<file path="config.mk">
export PLATFORM = asap7
export DESIGN_NAME = sseg_x4_driver
export DESIGN_NICKNAME = d
export VERILOG_FILES = /design/src/rtl/sseg_x4_driver.sv
export SDC_FILE = /design/constraint.sdc
export NUM_CORES = 1
export LEC_CHECK = 0
export ABC_AREA = 0
export BUFFER_PORTS_ARGS = -buffer_cell BUFx2_ASAP7_75t_R
export CAP_MARGIN = 20
export CELL_PAD_IN_SITES_DETAIL_PLACEMENT = 0
export CELL_PAD_IN_SITES_GLOBAL_PLACEMENT = 1
export CORE_ASPECT_RATIO = 0.7
export CORE_UTILIZATION = 44
export CORNER = BC
export CTS_BUF_LIST = BUFx4_ASAP7_75t_R
export CTS_CLUSTER_SIZE = 28
export DETAILED_ROUTE_END_ITERATION = 10
export PLACE_DENSITY = 0.87
export RECOVER_POWER = 25
export SLEW_MARGIN = 10
export SYNTH_ARGS = -nofsm -noshare
export SYNTH_HDL_FRONTEND = slang
export SYNTH_SLANG_ARGS = --single-unit
</file>
<file path="constraint.sdc">
# times in ps, capacitances in fF
create_clock -name clk -period 330 [get_ports clk]
set_input_delay 33 -clock clk [delete_from_list [all_inputs] [get_ports clk]]
set_output_delay 33 -clock clk [all_outputs]
set_load 5 [all_outputs]
</file>
<file path="src/rtl/sseg_x4_driver.sv">
`default_nettype none
// ============================================================================
// Module   : sseg_x4_driver
// Purpose  : Time-multiplexed driver for a 4-digit common-anode 7-segment
//            display. Each digit slot starts with an anti-ghost blank window,
//            then drives one anode. Optional leading-zero suppression.
//            A new value is captured once per frame.
// Revision : 1.0 - initial release
// ============================================================================
module sseg_x4_driver #(
  parameter int REFRESH_DIV  = 100_000,
  parameter int BLANK_CYCLES = 1_000
) (
  input  logic        clk,
  input  logic        rst,
  input  logic        en,
  input  logic [15:0] value,
  input  logic        lzs,
  output logic [6:0]  sseg_ca,
  output logic [3:0]  sseg_an,
  output logic        frame_done
);

  localparam int            CW        = $clog2(REFRESH_DIV);
  localparam logic [CW-1:0] PRESC_MAX = CW'(REFRESH_DIV - 1);
  localparam logic [6:0]    CA_OFF    = 7'h7F;
  localparam logic [3:0]    AN_OFF    = 4'hF;

  logic [CW-1:0] prescaler;
  logic [1:0]    digit_idx;
  logic [15:0]   shadow_value;
  logic          shadow_lzs;

  logic          frame_start;
  logic          frame_end;
  logic          slot_end;
  logic          in_blank;
  logic          suppress;
  logic [15:0]   cur_value;
  logic          cur_lzs;
  logic [3:0]    nibble;
  logic [6:0]    seg;
  logic [6:0]    ca_next;
  logic [3:0]    an_next;

  assign frame_start = (prescaler == '0) && (digit_idx == 2'd0);
  assign slot_end    = (prescaler == PRESC_MAX);
  assign frame_end   = slot_end && (digit_idx == 2'd3);

  // The slot that latches the shadow registers must already display the
  // freshly latched data (matters when there is no blank window).
  assign cur_value = frame_start ? value : shadow_value;
  assign cur_lzs   = frame_start ? lzs   : shadow_lzs;

  // The blank window vanishes entirely when no blank cycles are configured.
  generate
    if (BLANK_CYCLES == 0) begin : g_no_blank
      assign in_blank = 1'b0;
    end else begin : g_blank
      localparam logic [CW-1:0] BLANK_LIM = CW'(BLANK_CYCLES);
      assign in_blank = (prescaler < BLANK_LIM);
    end
  endgenerate

  // Select the nibble and decide leading-zero suppression for this slot.
  always_comb begin
    nibble   = cur_value[3:0];
    suppress = 1'b0;
    case (digit_idx)
      2'd0: begin
        nibble   = cur_value[3:0];
        suppress = 1'b0;
      end
      2'd1: begin
        nibble   = cur_value[7:4];
        suppress = cur_lzs && (cur_value[15:4] == 12'h000);
      end
      2'd2: begin
        nibble   = cur_value[11:8];
        suppress = cur_lzs && (cur_value[15:8] == 8'h00);
      end
      default: begin
        nibble   = cur_value[15:12];
        suppress = cur_lzs && (cur_value[15:12] == 4'h0);
      end
    endcase
  end

  // Hex to active-low segment decode (bit 0 = a ... bit 6 = g).
  always_comb begin
    seg = CA_OFF;
    case (nibble)
      4'h0: seg = 7'h40;
      4'h1: seg = 7'h79;
      4'h2: seg = 7'h24;
      4'h3: seg = 7'h30;
      4'h4: seg = 7'h19;
      4'h5: seg = 7'h12;
      4'h6: seg = 7'h02;
      4'h7: seg = 7'h78;
      4'h8: seg = 7'h00;
      4'h9: seg = 7'h10;
      4'hA: seg = 7'h08;
      4'hB: seg = 7'h03;
      4'hC: seg = 7'h46;
      4'hD: seg = 7'h21;
      4'hE: seg = 7'h06;
      default: seg = 7'h0E;
    endcase
  end

  // Next anode/cathode pattern for the current prescaler/index state.
  always_comb begin
    an_next = AN_OFF;
    ca_next = CA_OFF;
    if (!in_blank && !suppress) begin
      an_next = ~(4'b0001 << digit_idx);
      ca_next = seg;
    end
  end

  // Slot timing, frame capture and registered outputs.
  always_ff @(posedge clk or posedge rst) begin
    if (rst) begin
      prescaler    <= '0;
      digit_idx    <= 2'd0;
      shadow_value <= 16'h0000;
      shadow_lzs   <= 1'b0;
      sseg_an      <= AN_OFF;
      sseg_ca      <= CA_OFF;
      frame_done   <= 1'b0;
    end else if (!en) begin
      prescaler    <= '0;
      digit_idx    <= 2'd0;
      sseg_an      <= AN_OFF;
      sseg_ca      <= CA_OFF;
      frame_done   <= 1'b0;
    end else begin
      if (frame_start) begin
        shadow_value <= value;
        shadow_lzs   <= lzs;
      end
      if (slot_end) begin
        prescaler <= '0;
        digit_idx <= digit_idx + 2'd1;
      end else begin
        prescaler <= prescaler + 1'b1;
      end
      sseg_an    <= an_next;
      sseg_ca    <= ca_next;
      frame_done <= frame_end;
    end
  end

endmodule
`default_nettype wire

</file>
<file path="asap7_excerpts/config.mk">
# From asap7/config.mk (excerpt)
# A value set with ?= is a default, which the design's own settings replace.
export DONT_USE_CELLS          = *x1p*_ASAP7* *xp*_ASAP7*
export DONT_USE_CELLS          += SDF* ICG*
export IO_PLACER_H             ?= M4
export IO_PLACER_V             ?= M5
export PLACE_DENSITY ?= 0.60
export MIN_ROUTING_LAYER       ?= M2
export MIN_CLK_ROUTING_LAYER   ?= M4
export MAX_ROUTING_LAYER       ?= M7
</file>
<file path="asap7_excerpts/tech.lef">
# From asap7/lef/asap7_tech_1x_201209.lef (excerpt)
LAYER M2
  TYPE ROUTING ;
  DIRECTION HORIZONTAL ;
  WIDTH 0.018 ;
  PITCH 0.045 0.036 ;
END M2
LAYER M3
  TYPE ROUTING ;
  DIRECTION VERTICAL ;
  PITCH 0.036 ;
  WIDTH 0.018 ;
END M3
LAYER M4
  TYPE ROUTING ;
  DIRECTION HORIZONTAL ;
  PITCH 0.048 ;
  WIDTH 0.024 ;
END M4
LAYER M5
  TYPE ROUTING ;
  DIRECTION VERTICAL ;
  PITCH 0.048 ;
  WIDTH 0.024 ;
END M5
LAYER M6
  TYPE ROUTING ;
  DIRECTION HORIZONTAL ;
  PITCH 0.064 ;
  WIDTH 0.032 ;
END M6
LAYER M7
  TYPE ROUTING ;
  DIRECTION VERTICAL ;
  PITCH 0.064 ;
  WIDTH 0.032 ;
  TYPE ROUTING ;
  DIRECTION VERTICAL ;
END M7
# From asap7/lef/asap7sc7p5t_28_R_1x_220121a.lef (excerpt)
SITE asap7sc7p5t
  CLASS CORE ;
  SIZE 0.054 BY 0.270 ;
END asap7sc7p5t
</file>
<file path="asap7_excerpts/setRC.tcl">
# From asap7/setRC.tcl (excerpt)
# Resistance in kohm and capacitance in fF, per um of wire. Final timing uses extracted values instead.
set_layer_rc -layer M2 -resistance 4.62311E-02 -capacitance 1.84542E-01
set_layer_rc -layer M3 -resistance 3.63251E-02 -capacitance 1.53955E-01
set_layer_rc -layer M4 -resistance 2.03083E-02 -capacitance 1.89434E-01
set_layer_rc -layer M5 -resistance 1.93005E-02 -capacitance 1.71593E-01
set_layer_rc -layer M6 -resistance 1.18619E-02 -capacitance 1.76146E-01
set_layer_rc -layer M7 -resistance 1.25311E-02 -capacitance 1.47030E-01
set_wire_rc -signal -resistance 3.23151E-02 -capacitance 1.73323E-01
set_wire_rc -clock -resistance 5.13971E-02 -capacitance 1.44549E-01
</file>
<file path="asap7_excerpts/cells.lib">
/* Parts of the Liberty data used for synthesis and timing (excerpt, values as in the source).
   Cells: for some kinds of gate, the type with the most total area after synthesis (run 1). It also
   covers part of the worst setup path after synthesis (run 1). Some of that path's arcs have their
   delay table, in full. Further tables are examples, with their first few index points only. All
   files have the units and conditions of the first. Everything else is left out. */
/* asap7/lib/NLDM/asap7sc7p5t_AO_RVT_FF_nldm_211120.lib.gz */
library (asap7sc7p5t_AO_RVT_FF_nldm_211120) {
  delay_model : table_lookup;
  capacitive_load_unit (1,ff);
  leakage_power_unit : "1pW";
  time_unit : "1ps";
  voltage_unit : "1V";
  nom_temperature : 0;
  nom_voltage : 0.77;
  operating_conditions (PVT_0P77V_0C) {
    process : 1;
    temperature : 0;
    voltage : 0.77;
  }
  cell (AO21x1_ASAP7_75t_R) {
    area : 0.08748;
    leakage_power () {
      value : 82.0151;
    }
    pin (Y) {
      direction : output;
      function : "(A1 * A2) + (B)";
    }
    pin (A1) {
      direction : input;
      capacitance : 0.620008;
      rise_capacitance : 0.620008;
      fall_capacitance : 0.611597;
    }
    pin (A2) {
      direction : input;
      capacitance : 0.634173;
      rise_capacitance : 0.634173;
      fall_capacitance : 0.634001;
    }
    pin (B) {
      direction : input;
      capacitance : 0.634463;
      rise_capacitance : 0.626818;
      fall_capacitance : 0.634463;
    }
  }
}
/* asap7/lib/NLDM/asap7sc7p5t_SIMPLE_RVT_FF_nldm_211120.lib.gz */
library (asap7sc7p5t_SIMPLE_RVT_FF_nldm_250407) {
  lu_table_template (delay_template_7x7) {
    variable_1 : input_net_transition;
    variable_2 : total_output_net_capacitance;
  }
  cell (AND2x2_ASAP7_75t_R) {
    area : 0.08748;
    pin (Y) {
      direction : output;
      function : "(A * B)";
      timing () {
        related_pin : "B";
        timing_sense : positive_unate;
        timing_type : combinational;
        cell_rise (delay_template_7x7) {
          index_1 ("5, 10, 20, 40, 80, 160, 320");
          index_2 ("1.44, 2.88, 5.76, 11.52, 23.04, 46.08, 92.16");
          values ( \
            "14.5526, 17.064, 21.3821, 29.3052, 44.6323, 75.0805, 135.871", \
            "16.0074, 18.5079, 22.8394, 30.7643, 46.0984, 76.553, 137.348", \
            "18.674, 21.1732, 25.5252, 33.439, 48.7714, 79.2408, 140.036", \
            "22.2, 24.7497, 29.1523, 37.1895, 52.5519, 83.0027, 143.811", \
            "26.787, 29.3834, 33.8191, 41.8233, 57.2419, 87.7866, 148.593", \
            "32.2677, 35.0826, 39.6322, 47.6557, 62.9111, 93.4601, 154.605", \
            "38.3376, 41.5458, 46.4652, 54.6509, 69.957, 100.328, 161.188" \
          );
        }
      }
    }
    pin (A) {
      direction : input;
      capacitance : 0.565527;
      rise_capacitance : 0.565527;
      fall_capacitance : 0.554236;
    }
    pin (B) {
      direction : input;
      capacitance : 0.577011;
      rise_capacitance : 0.576139;
      fall_capacitance : 0.577011;
    }
  }
  cell (AND3x1_ASAP7_75t_R) {
    area : 0.08748;
    cell_leakage_power : 64.4823;
    leakage_power () {
      value : 64.4823;
    }
    pin (Y) {
      direction : output;
      function : "(A * B * C)";
    }
    pin (A) {
      direction : input;
      capacitance : 0.653322;
      rise_capacitance : 0.652422;
      fall_capacitance : 0.653322;
    }
    pin (B) {
      direction : input;
      capacitance : 0.612447;
      rise_capacitance : 0.612447;
      fall_capacitance : 0.601276;
    }
    pin (C) {
      direction : input;
      capacitance : 0.645417;
      rise_capacitance : 0.645417;
      fall_capacitance : 0.633478;
    }
  }
  cell (NAND2x1_ASAP7_75t_R) {
    area : 0.08748;
    cell_leakage_power : 73.0228;
    leakage_power () {
      value : 73.0228;
    }
    pin (Y) {
      direction : output;
      function : "(!A) + (!B)";
    }
    pin (A) {
      direction : input;
      capacitance : 1.07898;
      rise_capacitance : 1.07898;
      fall_capacitance : 1.04531;
    }
    pin (B) {
      direction : input;
      capacitance : 1.08055;
      rise_capacitance : 1.07894;
      fall_capacitance : 1.08055;
    }
  }
  cell (OR3x1_ASAP7_75t_R) {
    area : 0.08748;
    cell_leakage_power : 72.8067;
    leakage_power () {
      value : 72.8067;
    }
    pin (Y) {
      direction : output;
      function : "(A) + (B) + (C)";
    }
    pin (A) {
      direction : input;
      capacitance : 0.653695;
      rise_capacitance : 0.653695;
      fall_capacitance : 0.652467;
    }
    pin (B) {
      direction : input;
      capacitance : 0.613187;
      rise_capacitance : 0.60146;
      fall_capacitance : 0.613187;
    }
    pin (C) {
      direction : input;
      capacitance : 0.646268;
      rise_capacitance : 0.633163;
      fall_capacitance : 0.646268;
    }
  }
  cell (OR5x1_ASAP7_75t_R) {
    area : 0.11664;
    pin (Y) {
      direction : output;
      function : "(A) + (B) + (C) + (D) + (E)";
      timing () {
        related_pin : "A";
        timing_sense : positive_unate;
        timing_type : combinational;
        cell_fall (delay_template_7x7) {
          index_1 ("5, 10, 20, 40, 80, 160, 320");
          index_2 ("0.72, 1.44, 2.88, 5.76, 11.52, 23.04, 46.08");
          values ( \
            "24.8194, 27.9999, 33.1568, 41.6579, 56.3827, 83.6684, 137.092", \
            "25.8202, 29.002, 34.1527, 42.6577, 57.3906, 84.6676, 138.089", \
            "28.3299, 31.511, 36.6507, 45.1517, 59.8698, 87.1713, 140.596", \
            "33.325, 36.5633, 41.723, 50.2192, 64.9971, 92.2677, 145.692", \
            "40.8286, 43.9722, 49.1674, 57.8134, 72.8704, 100.342, 153.745", \
            "52.126, 55.4229, 60.6812, 69.2225, 84.1494, 111.89, 165.642", \
            "69.5679, 73.1669, 78.7508, 87.554, 102.501, 129.991, 183.79" \
          );
        }
      }
    }
    pin (A) {
      direction : input;
      capacitance : 0.56734;
      rise_capacitance : 0.56734;
      fall_capacitance : 0.565436;
    }
    pin (B) {
      direction : input;
      capacitance : 0.522478;
      rise_capacitance : 0.511084;
      fall_capacitance : 0.522478;
    }
    pin (C) {
      direction : input;
      capacitance : 0.520474;
      rise_capacitance : 0.508527;
      fall_capacitance : 0.520474;
    }
    pin (D) {
      direction : input;
      capacitance : 0.52088;
      rise_capacitance : 0.508005;
      fall_capacitance : 0.52088;
    }
    pin (E) {
      direction : input;
      capacitance : 0.561649;
      rise_capacitance : 0.547954;
      fall_capacitance : 0.561649;
    }
  }
  cell (XOR2x2_ASAP7_75t_R) {
    area : 0.16038;
    pin (Y) {
      direction : output;
      function : "(A * !B) + (!A * B)";
      timing () {
        related_pin : "B";
        timing_sense : non_unate;
        timing_type : combinational;
        cell_rise (delay_template_7x7) {
          index_1 ("5, 10, 20, 40, 80, 160, 320");
          index_2 ("1.44, 2.88, 5.76, 11.52, 23.04, 46.08, 92.16");
          values ( \
            "23.7563, 26.3745, 30.8549, 38.8895, 54.2573, 84.6917, 145.422", \
            "25.3921, 28.0178, 32.4869, 40.5247, 55.8974, 86.3347, 147.082", \
            "28.3523, 30.9757, 35.4471, 43.4804, 58.8523, 89.293, 150.045", \
            "32.7811, 35.3928, 39.8584, 47.8967, 63.2699, 93.7107, 154.458", \
            "39.2371, 41.8523, 46.3264, 54.3679, 69.7531, 100.177, 160.907", \
            "48.7828, 51.403, 55.8866, 63.9474, 79.327, 109.777, 170.522", \
            "63.5591, 66.2051, 70.6985, 78.7952, 94.2042, 124.651, 185.44" \
          );
        }
      }
    }
    pin (A) {
      direction : input;
      capacitance : 0.995826;
      rise_capacitance : 0.918719;
      fall_capacitance : 0.995826;
    }
    pin (B) {
      direction : input;
      capacitance : 1.08174;
      rise_capacitance : 1.08174;
      fall_capacitance : 1.0752;
    }
  }
}
/* asap7/lib/NLDM/asap7sc7p5t_SEQ_RVT_FF_nldm_220123.lib */
library (asap7sc7p5t_SEQ_RVT_FF_nldm_220123) {
  power_lut_template (passive_power_template_7x1) {
    variable_1 : input_transition_time;
  }
  cell (DFFASRHQNx1_ASAP7_75t_R) {
    area : 0.37908;
    leakage_power () {
      value : 190.671;
    }
    pin (QN) {
      direction : output;
      function : "IQN";
    }
    pin (CLK) {
      direction : input;
      capacitance : 0.503152;
      rise_capacitance : 0.503152;
      fall_capacitance : 0.502958;
      internal_power () {
        when : "(!D * !RESETN * !SETN * !QN)";
        rise_power (passive_power_template_7x1) {
          index_1 ("5, 10, 20");
          values ( \
            "0.3345, 0.32966, 0.324972" \
          );
        }
      }
    }
    pin (D) {
      direction : input;
      capacitance : 0.623429;
      rise_capacitance : 0.623429;
      fall_capacitance : 0.620511;
    }
    pin (RESETN) {
      direction : input;
      capacitance : 0.802909;
      rise_capacitance : 0.802909;
      fall_capacitance : 0.800303;
    }
    pin (SETN) {
      direction : input;
      capacitance : 1.16446;
      rise_capacitance : 1.16211;
      fall_capacitance : 1.16446;
    }
    ff (IQN,IQNN) {
      clear : "!SETN";
      clocked_on : "CLK";
      next_state : "!D";
      preset : "!RESETN";
    }
  }
}
</file>
The excerpt's cells in the synthesized netlist (run 1):

Cells by type
* DFFASRHQNx1: count 48, total area 18.196 um^2
* NAND2x1: count 35, total area 3.062 um^2
* AND3x1: count 31, total area 2.712 um^2
* AO21x1: count 21, total area 1.837 um^2
* OR3x1: count 21, total area 1.837 um^2
* AND2x2: count 14, total area 1.225 um^2
* XOR2x2: count 3, total area 0.481 um^2
* OR5x1: count 3, total area 0.350 um^2
* types not in the excerpt (28): count 125, total area 11.577 um^2
* total: count 301, total area 41.276 um^2

Worst setup path after synthesis (run 1), arc by arc:

OpenSTA, ideal clock, no wires.

* path type: register -> register
* launch clock arrival: 0.0 ps

Arcs
* DFFASRHQNx1: arc CLK -> QN, edge in and out rise -> fall, input slew 0.0 ps, load 4.65 fF, arc delay 51.1 ps, output arrival 51.1 ps
* OR5x1: arc A -> Y, edge in and out fall -> fall, input slew 35.2 ps, load 3.51 fF, arc delay 42.4 ps, output arrival 93.5 ps
* OR3x2: arc C -> Y, edge in and out fall -> fall, input slew 25.8 ps, load 2.90 fF, arc delay 30.8 ps, output arrival 124.3 ps
* OR3x2: arc C -> Y, edge in and out fall -> fall, input slew 14.3 ps, load 2.90 fF, arc delay 29.0 ps, output arrival 153.3 ps
* OR3x2: arc C -> Y, edge in and out fall -> fall, input slew 14.4 ps, load 2.90 fF, arc delay 29.0 ps, output arrival 182.3 ps
* OR3x2: arc C -> Y, edge in and out fall -> fall, input slew 14.4 ps, load 2.90 fF, arc delay 29.0 ps, output arrival 211.3 ps
* OR3x2: arc C -> Y, edge in and out fall -> fall, input slew 14.3 ps, load 3.40 fF, arc delay 29.8 ps, output arrival 241.2 ps
* XOR2x2: arc B -> Y, edge in and out fall -> rise, input slew 15.5 ps, load 0.58 fF, arc delay 25.4 ps, output arrival 266.6 ps
* AND2x2: arc B -> Y, edge in and out rise -> rise, input slew 6.8 ps, load 0.62 fF, arc delay 13.7 ps, output arrival 280.3 ps

* arrival time: 280.3 ps
* required time: 315.4 ps
* path slack: 35.1 ps

==> metrics.yaml, run 1 <==
clock-sinks: 48
htreeDepth: 2
clk_pin_slew_ps: 20
num-fill-cells: 495
yosysUniqueCellTypes: 36
m4_usage: 0.0289
wl_per_cell_um: 1.81
layout-drive-gt1-share: 0.271
die_y_um: 10.1
clock_path_buffers: 2
dp_cells: 431
period_needed_ps: 309
crit_type: "reg -> reg"
wl_m2_um: 356
syn_inst: 301
power_density_mw_per_mm2: 9800
max_freq_ghz: 3.24
grt_pass1_wl_mm: 1.30
synth_compound_gate_area_share: 0.149
hold_class: "in -> reg"
cp-start-kind: "flip-flop"
dpl_cell_area_um2: 46.8
avgSynthCellArea_um2: 0.137
tightest_slew_ps: 119
r2r_end: "prescaler[15]"
initial_core_util: 0.458
grt_overflow_total: 0
die_area_um2: 137
p_total_mw: 0.467
hold_viol_final: 0
fin_area_um2: 47.7
ys_seq_area_frac: 0.441
whs_path_depth: 2
placementRows: 29
dr_wl_m3_um: 328
layout_setup_ws_ps: 21.2
critPathRequiredTime_ps: 362
num_io_pins: 32
place_congestion: 0.568
ys_ff_latch: 48
routed_via_density: 6.92
grt_max_degree: 34
synthSimpleGateAreaFrac: 0.333
first_global_vias: 2596
use_m3: 0.123
reg2reg_from: "prescaler[0]"
slowest_stage: "DFFASRHQNx1"
fin_crit_sh: 0.936
m2_usage: 0.204
nets: 403
worst-path-max-fanout: 6
area_growth_pct: 15.5
slew-limit-headroom: 0.629
final_cell_mix: "DFFASRHQNx1, TIEHIx1, NAND2x1, BUFx2, AND3x1"
fp.dieW_um: 13.6
drt-total-wl_um: 801
reg2regPathDepth: 8
clock_tree.root_cell: "BUFx4"
setup_violations: 0
clk_latency_ps: 44
port_buffers: 31
skew_ps: 2.92
cts_tree: "built"
cp_slowest_stage_delay_ps: 59
final-seq-area_um2: 18.2
drc_errors: 0
tns_ps: 0
hpwl_um: 599
drtIter0Drc: 108
yosys_warnings: 1
dpl_worst_slack_ps: 25.5
p_leak_nw: 25.0
instances_no_fill: 442
dr_total_vias: 3060
grt-busiest-layer: "M2"
ant_nets: 0
critical_path.most_common_cell: "OR3x2"
diodes: 0
grt_setup_unrepaired: "no"
synth_fa_ha_area_frac: 0.00318
synth_area_um2: 41.3
first_pass_iters: 3
synthXorXnorAreaFrac: 0.0194
cap_violations: 0
slew_violations: 0
crit_arrival_ps: 341
multiInputGateArea_um2: 20.8
cts_buffers: 5
crit_path_end: "prescaler[15]"
coreArea_um2: 90.1
cp_cell_sequence: "OR5x1, OR3x2, OR3x2, OR3x2, OR3x2, OR3x2, XOR2x2, AND2x2"
endpoint_kind: "flip-flop"
status: "completed"
cp-startpoint: "prescaler[0]"
ir_drop_uv: 3060
rrSetupSlack_ps: 21
track_usage: 0.0754
synth_comb_area_leader: "simple AND/OR/NAND/NOR gates"
wl_m4_um: 99
## metal layers
layer  vias up  share of wire
M7           -              0
M5           0          0.021
M3         212           0.41
M2        1676           0.44
M4          17           0.12
M1        1155              -
M6           0              0
## state kept, by name (all words and copies together) (netlist names)
signal	flops
sseg_an	4
digit_idx	2
sseg_ca	7
frame_done	1
shadow_value	16
prescaler	17
shadow_lzs	1
## where the power goes
| part | switching (mW) | internal [mW] |
|---|---|---|
| clock network | 0.0706 | 0.0395 |
| logic | 0.0806 | 0.0737 |
| registers | 0.0175 | 0.185 |
| total | 0.169 | 0.298 |
## synthesized netlist by cell type
| cell | count | area [µm²] |
|---|---|---|
| AND5x1 | 2 | 0.233 |
| AOI221x1 | 1 | 0.204 |
| OA22x2 | 1 | 0.146 |
| AO22x1 | 1 | 0.131 |
| OR5x1 | 3 | 0.350 |
| OR2x2 | 8 | 0.700 |
| AND3x1 | 31 | 2.71 |
| TIEHIx1 | 1 | 0.0437 |
| NOR2x1 | 13 | 1.14 |
| AND2x4 | 1 | 0.146 |
| AO21x1 | 21 | 1.84 |
| AND2x2 | 14 | 1.22 |
| OR3x2 | 5 | 0.510 |
| NAND3x1 | 3 | 0.481 |
| OA211x2 | 4 | 0.467 |
| OR2x4 | 1 | 0.117 |
| AND4x1 | 5 | 0.510 |
| OA21x2 | 14 | 1.43 |
| DFFASRHQNx1 | 48 | 18.2 |
| OAI22x1 | 1 | 0.146 |
| OAI21x1 | 6 | 0.700 |
| OR3x1 | 21 | 1.84 |
| XNOR2x2 | 2 | 0.321 |
| BUFx2 | 7 | 0.510 |
| AND3x2 | 1 | 0.102 |
| AO221x1 | 5 | 0.729 |
| AND4x2 | 1 | 0.117 |
| OR4x1 | 5 | 0.510 |
| BUFx3 | 3 | 0.262 |
| AOI21x1 | 2 | 0.233 |
| BUFx6f | 1 | 0.146 |
| XOR2x2 | 3 | 0.481 |
| OA33x2 | 1 | 0.146 |
| NAND2x1 | 35 | 3.06 |
| INVx1 | 29 | 1.27 |
| MAJx2 | 1 | 0.131 |
## cell families after synthesis
logic type | count (synthesis)
DFF | 48
and+or+nand+nor | 149
adders and majority gates | 1
other | 1
buffers and inverters | 40
AOI/OAI and AO/OA | 57
xor gates and xnor gates | 5
## cell type report
class | instances | share of cell area
Tap cell | 58 | 0.0355
Multi-Input combinational cell | 212 | 0.437
Tie cell | 48 | 0.0440
Clock buffer | 5 | 0.0107
Timing Repair Buffer | 39 | 0.0608
Clock inverter | 3 | 0.00367
Inverter | 29 | 0.0266
Sequential cell | 48 | 0.382
## worst min path at each step
stage / startpoint / endpoint
after detailed placement: shadow_value[6] / shadow_value[6]
final: value[7] / shadow_value[7]
after floorplan: en / prescaler[2]
after global routing: value[7] / shadow_value[7]
after CTS: value[14] / shadow_value[14]
after global placement: shadow_value[6] / shadow_value[6]
## worst max-delay path, delay by kind of cell, from the launching register on
kind          cells  cell delay, ps
simple gates      7             210
flops             1              59
xor+xnor          1              26
## stage by stage
step	hold slack, ps	util
6_report	1.44	0.530
5_1_grt	0.150	0.530
4_1_cts	0.136	0.527
3_5_place_dp	47.7	0.520
3_3_place_gp	46.8	0.520
2_1_floorplan	31.8	-
## timing repair
item | 4_1_cts | 5_1_grt
resized for setup | 0 | 0
hold buffers | 0 | 3
setup buffers | 0 | 0
endpoints found under the hold margin | 0 | 3
Power figures use the tool's default switching activity.
==> inputs of run 2 (changes only) <==
--- a/config.mk
+++ b/config.mk
@@ -10,7 +10,7 @@
 export CAP_MARGIN = 20
 export CELL_PAD_IN_SITES_DETAIL_PLACEMENT = 0
 export CELL_PAD_IN_SITES_GLOBAL_PLACEMENT = 1
-export CORE_ASPECT_RATIO = 0.7
+export CORE_ASPECT_RATIO = 2
 export CORE_UTILIZATION = 44
 export CORNER = BC
 export CTS_BUF_LIST = BUFx4_ASAP7_75t_R
@@ -18,7 +18,6 @@
 export DETAILED_ROUTE_END_ITERATION = 10
 export PLACE_DENSITY = 0.87
 export RECOVER_POWER = 25
-export SLEW_MARGIN = 10
 export SYNTH_ARGS = -nofsm -noshare
 export SYNTH_HDL_FRONTEND = slang
 export SYNTH_SLANG_ARGS = --single-unit
==> metrics.yaml, run 2 (synthesis results as in run 1) <==
status: "completed"
track_usage: 0.0781
diodes: 0
cap_violations: 0
cts_buffers: 5
num_io_pins: 32
die_y_um: 15.7
place_congestion: 0.544
initial_core_util: 0.449
crit_type: "reg -> reg"
clk_pin_slew_ps: 20
drt-total-wl_um: 856
drtIter0Drc: 100
ir_drop_uv: 2700
clock_path_buffers: 2
fp.dieW_um: 8.85
grt_pass1_wl_mm: 1.36
final_cell_mix: "DFFASRHQNx1, TIEHIx1, NAND2x1, BUFx2, AND3x1"
cp-start-kind: "flip-flop"
p_total_mw: 0.469
setup_violations: 0
clock-sinks: 48
worst-path-max-fanout: 9
port_buffers: 31
hpwl_um: 701
hold_viol_final: 0
hold_class: "in -> reg"
p_leak_nw: 25.6
crit_arrival_ps: 345
wl_per_cell_um: 1.76
dr_total_vias: 3003
routed_via_density: 6.19
max_freq_ghz: 3.27
top_register: "prescaler"
reg_top3: "prescaler: 17 flops, shadow_value: 16 flops, sseg_ca: 7 flops"
coreArea_um2: 91.9
period_needed_ps: 306
endpoint_kind: "flip-flop"
whs_path_depth: 2
wl_m2_um: 236
nets: 405
postCtsSetupRepairBufs: 0
layout-drive-gt1-share: 0.273
fin_crit_sh: 0.926
dr_wl_m3_um: 534
clk_latency_ps: 43
cts_tree: "built"
post-route-util: 0.535
ant_nets: 0
tns_ps: 0
reg2regPathDepth: 8
htreeDepth: 2
wl_m4_um: 46
skew_ps: 3.28
grt_overflow_total: 0
placementRows: 50
grt_setup_unrepaired: "no"
power_density_mw_per_mm2: 9550
first_global_vias: 2971
largest_register_ff_count: 17
die_area_um2: 139
area_growth_pct: 19.0
drc_errors: 0
grt_max_degree: 31
holdWs_ps: 2.32
slew-limit-headroom: 0.557
clock_tree.root_cell: "BUFx4"
slew_violations: 0
critPathRequiredTime_ps: 369
first_pass_iters: 3
tightest_slew_ps: 142
## run 2: where the power goes
group          internal [mW]  switching [mW]
clock                 0.0447          0.0659
combinational         0.0730          0.0813
sequential             0.185          0.0188
total                  0.303           0.166
## run 2: worst paths after layout
check,from,to,slack (ps)
max in group asynchronous,rst,shadow_value[6],212
hold / removal,value[12],shadow_value[12],2
setup / recovery,prescaler[0],sseg_ca[0],24
setup reg to reg,prescaler[0],sseg_ca[0],24
hold reg to reg,shadow_value[13],shadow_value[13],49
min in group asynchronous,rst,shadow_value[13],15
## run 2: layer usage
metal / global-route usage / part of all wire / vias to the layer above
M6: 0 / 0 / 0
M4: 0.0183 / 0.054 / 30
M5: 0.0311 / 0.044 / 0
M2: 0.118 / 0.28 / 1685
M7: 0 / 0 / -
M3: 0.202 / 0.62 / 130
M1: - / - / 1158
## run 2: area by class of cell
| type | count | area, µm² |
|---|---|---|
| Fill cell | 537 | 42.7 |
| Clock inverter | 1 | 0.0583 |
| Multi-Input combinational cell | 212 | 20.8 |
| Tap cell | 100 | 2.92 |
| Inverter | 29 | 1.27 |
| Clock buffer | 6 | 0.612 |
| Timing Repair Buffer | 41 | 3.11 |
| Sequential cell | 48 | 18.2 |
| Tie cell | 48 | 2.10 |
## run 2: repair_timing
item / CTS / global route
hold buffers: 0 / 1
hold endpoints to repair: 0 / 1
resized for setup: 0 / 0
## run 2: worst max-delay path, cell delays in order (launching register included)
cell and delay, ps:
DFFASRHQNx1 59, AND3x1 34, AND3x1 36, AND3x1 29, OA33x2 22, AND3x1 38, NOR2x1 27, OA211x2 27
OR4x1 27
## run 2: metrics by stage
stage | std cells | area [µm²] | worst slack (ps)
2_1_floorplan | 348 | 43.3 | 35.1
3_3_place_gp | 477 | 48.4 | 35.0
3_5_place_dp | 477 | 48.4 | 29.8
4_1_cts | 484 | 49.0 | 25.8
5_1_grt | 485 | 49.1 | 15.1
6_report | 485 | 49.1 | 24.3
==> inputs of run 3 (changes only) <==
--- a/config.mk
+++ b/config.mk
@@ -11,12 +11,12 @@
 export CELL_PAD_IN_SITES_DETAIL_PLACEMENT = 0
 export CELL_PAD_IN_SITES_GLOBAL_PLACEMENT = 1
 export CORE_ASPECT_RATIO = 2
-export CORE_UTILIZATION = 44
+export CORE_UTILIZATION = 49
 export CORNER = BC
 export CTS_BUF_LIST = BUFx4_ASAP7_75t_R
 export CTS_CLUSTER_SIZE = 28
 export DETAILED_ROUTE_END_ITERATION = 10
-export PLACE_DENSITY = 0.87
+export PLACE_DENSITY = 0.94
 export RECOVER_POWER = 25
 export SYNTH_ARGS = -nofsm -noshare
 export SYNTH_HDL_FRONTEND = slang
==> metrics.yaml, run 3 (synthesis results as in run 1) <==
clockPowerShare: 0.245
crit_type: "reg -> reg"
switching_share: 0.358
dp_cells: 469
p_leak_nw: 25.3
grt_setup_unrepaired: "no"
initial_core_util: 0.506
nets: 406
period_needed_ps: 308
endpoint_kind: "flip-flop"
slew_violations: 0
wl_per_cell_um: 1.77
critPathRequiredTime_ps: 363
power_density_mw_per_mm2: 9710
coreArea_um2: 81.5
diodes: 0
fin_crit_sh: 0.932
track_usage: 0.0858
clock-sinks: 48
layout-drive-gt1-share: 0.276
wl_m2_um: 234
status: "completed"
hold_class: "in -> reg"
final_cell_mix: "DFFASRHQNx1, TIEHIx1, BUFx2, NAND2x1, AND3x1"
p_sw_mw: 0.170
dpl_worst_slack_ps: 25.8
grt_pass1_wl_mm: 1.34
slew-limit-headroom: 0.473
top_register: "prescaler"
p_int_mw: 0.306
die_y_um: 15.0
skew_ps: 3.05
port_buffers: 31
clk_pin_slew_ps: 21
dr_wl_m3_um: 525
max_freq_ghz: 3.25
final-seq-area_um2: 18.2
ant_nets: 0
largest_register_ff_count: 17
cap_violations: 0
layout_setup_ws_ps: 22.5
placementRows: 47
grt_overflow_total: 0
wl_m4_um: 58
drtIter0Drc: 66
cts_resized: 0
pwr-share-seq: 0.426
crit_arrival_ps: 340
reg_top3: "prescaler: 17 flops, shadow_value: 16 flops, sseg_ca: 7 flops"
num_io_pins: 32
cp-start-kind: "flip-flop"
die_area_um2: 127
instances_no_fill: 481
ir_drop_uv: 2490
drt-total-wl_um: 851
multiInputGateArea_um2: 20.8
tightest_slew_ps: 169
hold_viol_final: 0
clock_path_buffers: 2
first_global_vias: 2852
clk_latency_ps: 44
drc_errors: 0
first_pass_iters: 4
cts_tree: "built"
dr_total_vias: 2945
p_comb_frac: 0.329
hpwl_um: 687
grt_max_degree: 27
htreeDepth: 2
tns_ps: 0
routed_via_density: 6.12
area_growth_pct: 18.8
place_congestion: 0.533
cts_buffers: 5
worst-path-max-fanout: 5
clock_tree.root_cell: "BUFx4"
setup_violations: 0
fp.dieW_um: 8.49
num-fill-cells: 468
[run 3: cell types whose count changed in the layout (fill, tap and decap cells not counted), sizes merged]
| cell | delta |
|---|---|
| INV | +1 |
| BUF | +1 |
[run 3: worst max-delay path, stage by stage (launching register included)]
cell and delay (ps):
DFFASRHQNx1 57, OR5x1 46, OR3x2 32, OR3x2 30, OR3x2 30, OR3x2 30, OR3x2 31, XOR2x2 26
AND2x2 14
[run 3: repair_timing]
| action | CTS | global route |
|---|---|---|
| setup endpoints to repair | 0 | 0 |
| endpoints found under the hold margin | 0 | 4 |
| hold buffers | 0 | 4 |
| setup buffers | 0 | 0 |
[run 3: final cells by class]
type,instances,area share
inverters,29,0.0259
flip-flops and latches,48,0.371
clock buffers,6,0.0125
clock inverters,2,0.00268
tie cells,48,0.0428
repair buffers,42,0.0639
multi-input cells,212,0.425
well taps,94,0.0559
[run 3: worst paths after layout]
path | startpoint | endpoint | slack [ps] | cells past startpoint
worst max register to register | prescaler[1] | prescaler[15] | 22 | 8
max in group asynchronous | rst | shadow_value[8] | 211 | 3
min in group asynchronous | rst | shadow_value[13] | 24 | 2
worst max-delay path | prescaler[1] | prescaler[15] | 22 | 8
worst min register to register | shadow_value[6] | shadow_value[6] | 48 | 2
worst min-delay path | lzs | shadow_lzs | 2 | 2
[run 3: metal layers]
metal	track usage	part of all wire	vias up
M1	-	-	1161
M2	0.135	0.27	1624
M3	0.217	0.62	139
M4	0.0223	0.068	21
M5	0.0326	0.038	0
M6	0	0	0
M7	0	0	-
[run 3: metrics by stage]
step | power (mW) | hold WS [ps] | utilization | instance area (µm²)
floorplan | 0.345 | 31.8 | - | 43.3
global placement | 0.360 | 47.4 | 0.589 | 48.0
detailed placement | 0.362 | 48.2 | 0.589 | 48.0
CTS | 0.477 | 0.849 | 0.598 | 48.8
global route | 0.491 | 0.00642 | 0.601 | 49.0
finish | 0.476 | 2.11 | 0.601 | 49.0
[run 3: power by group through the flow]
stage / Sequential (mW) / Clock [mW] / Combinational [mW]
after detailed placement: 0.208 / 0 / 0.154
after floorplan: 0.205 / 0 / 0.139
final: 0.203 / 0.117 / 0.157
after global placement: 0.208 / 0 / 0.152
after global routing: 0.204 / 0.124 / 0.163
after CTS: 0.203 / 0.119 / 0.155
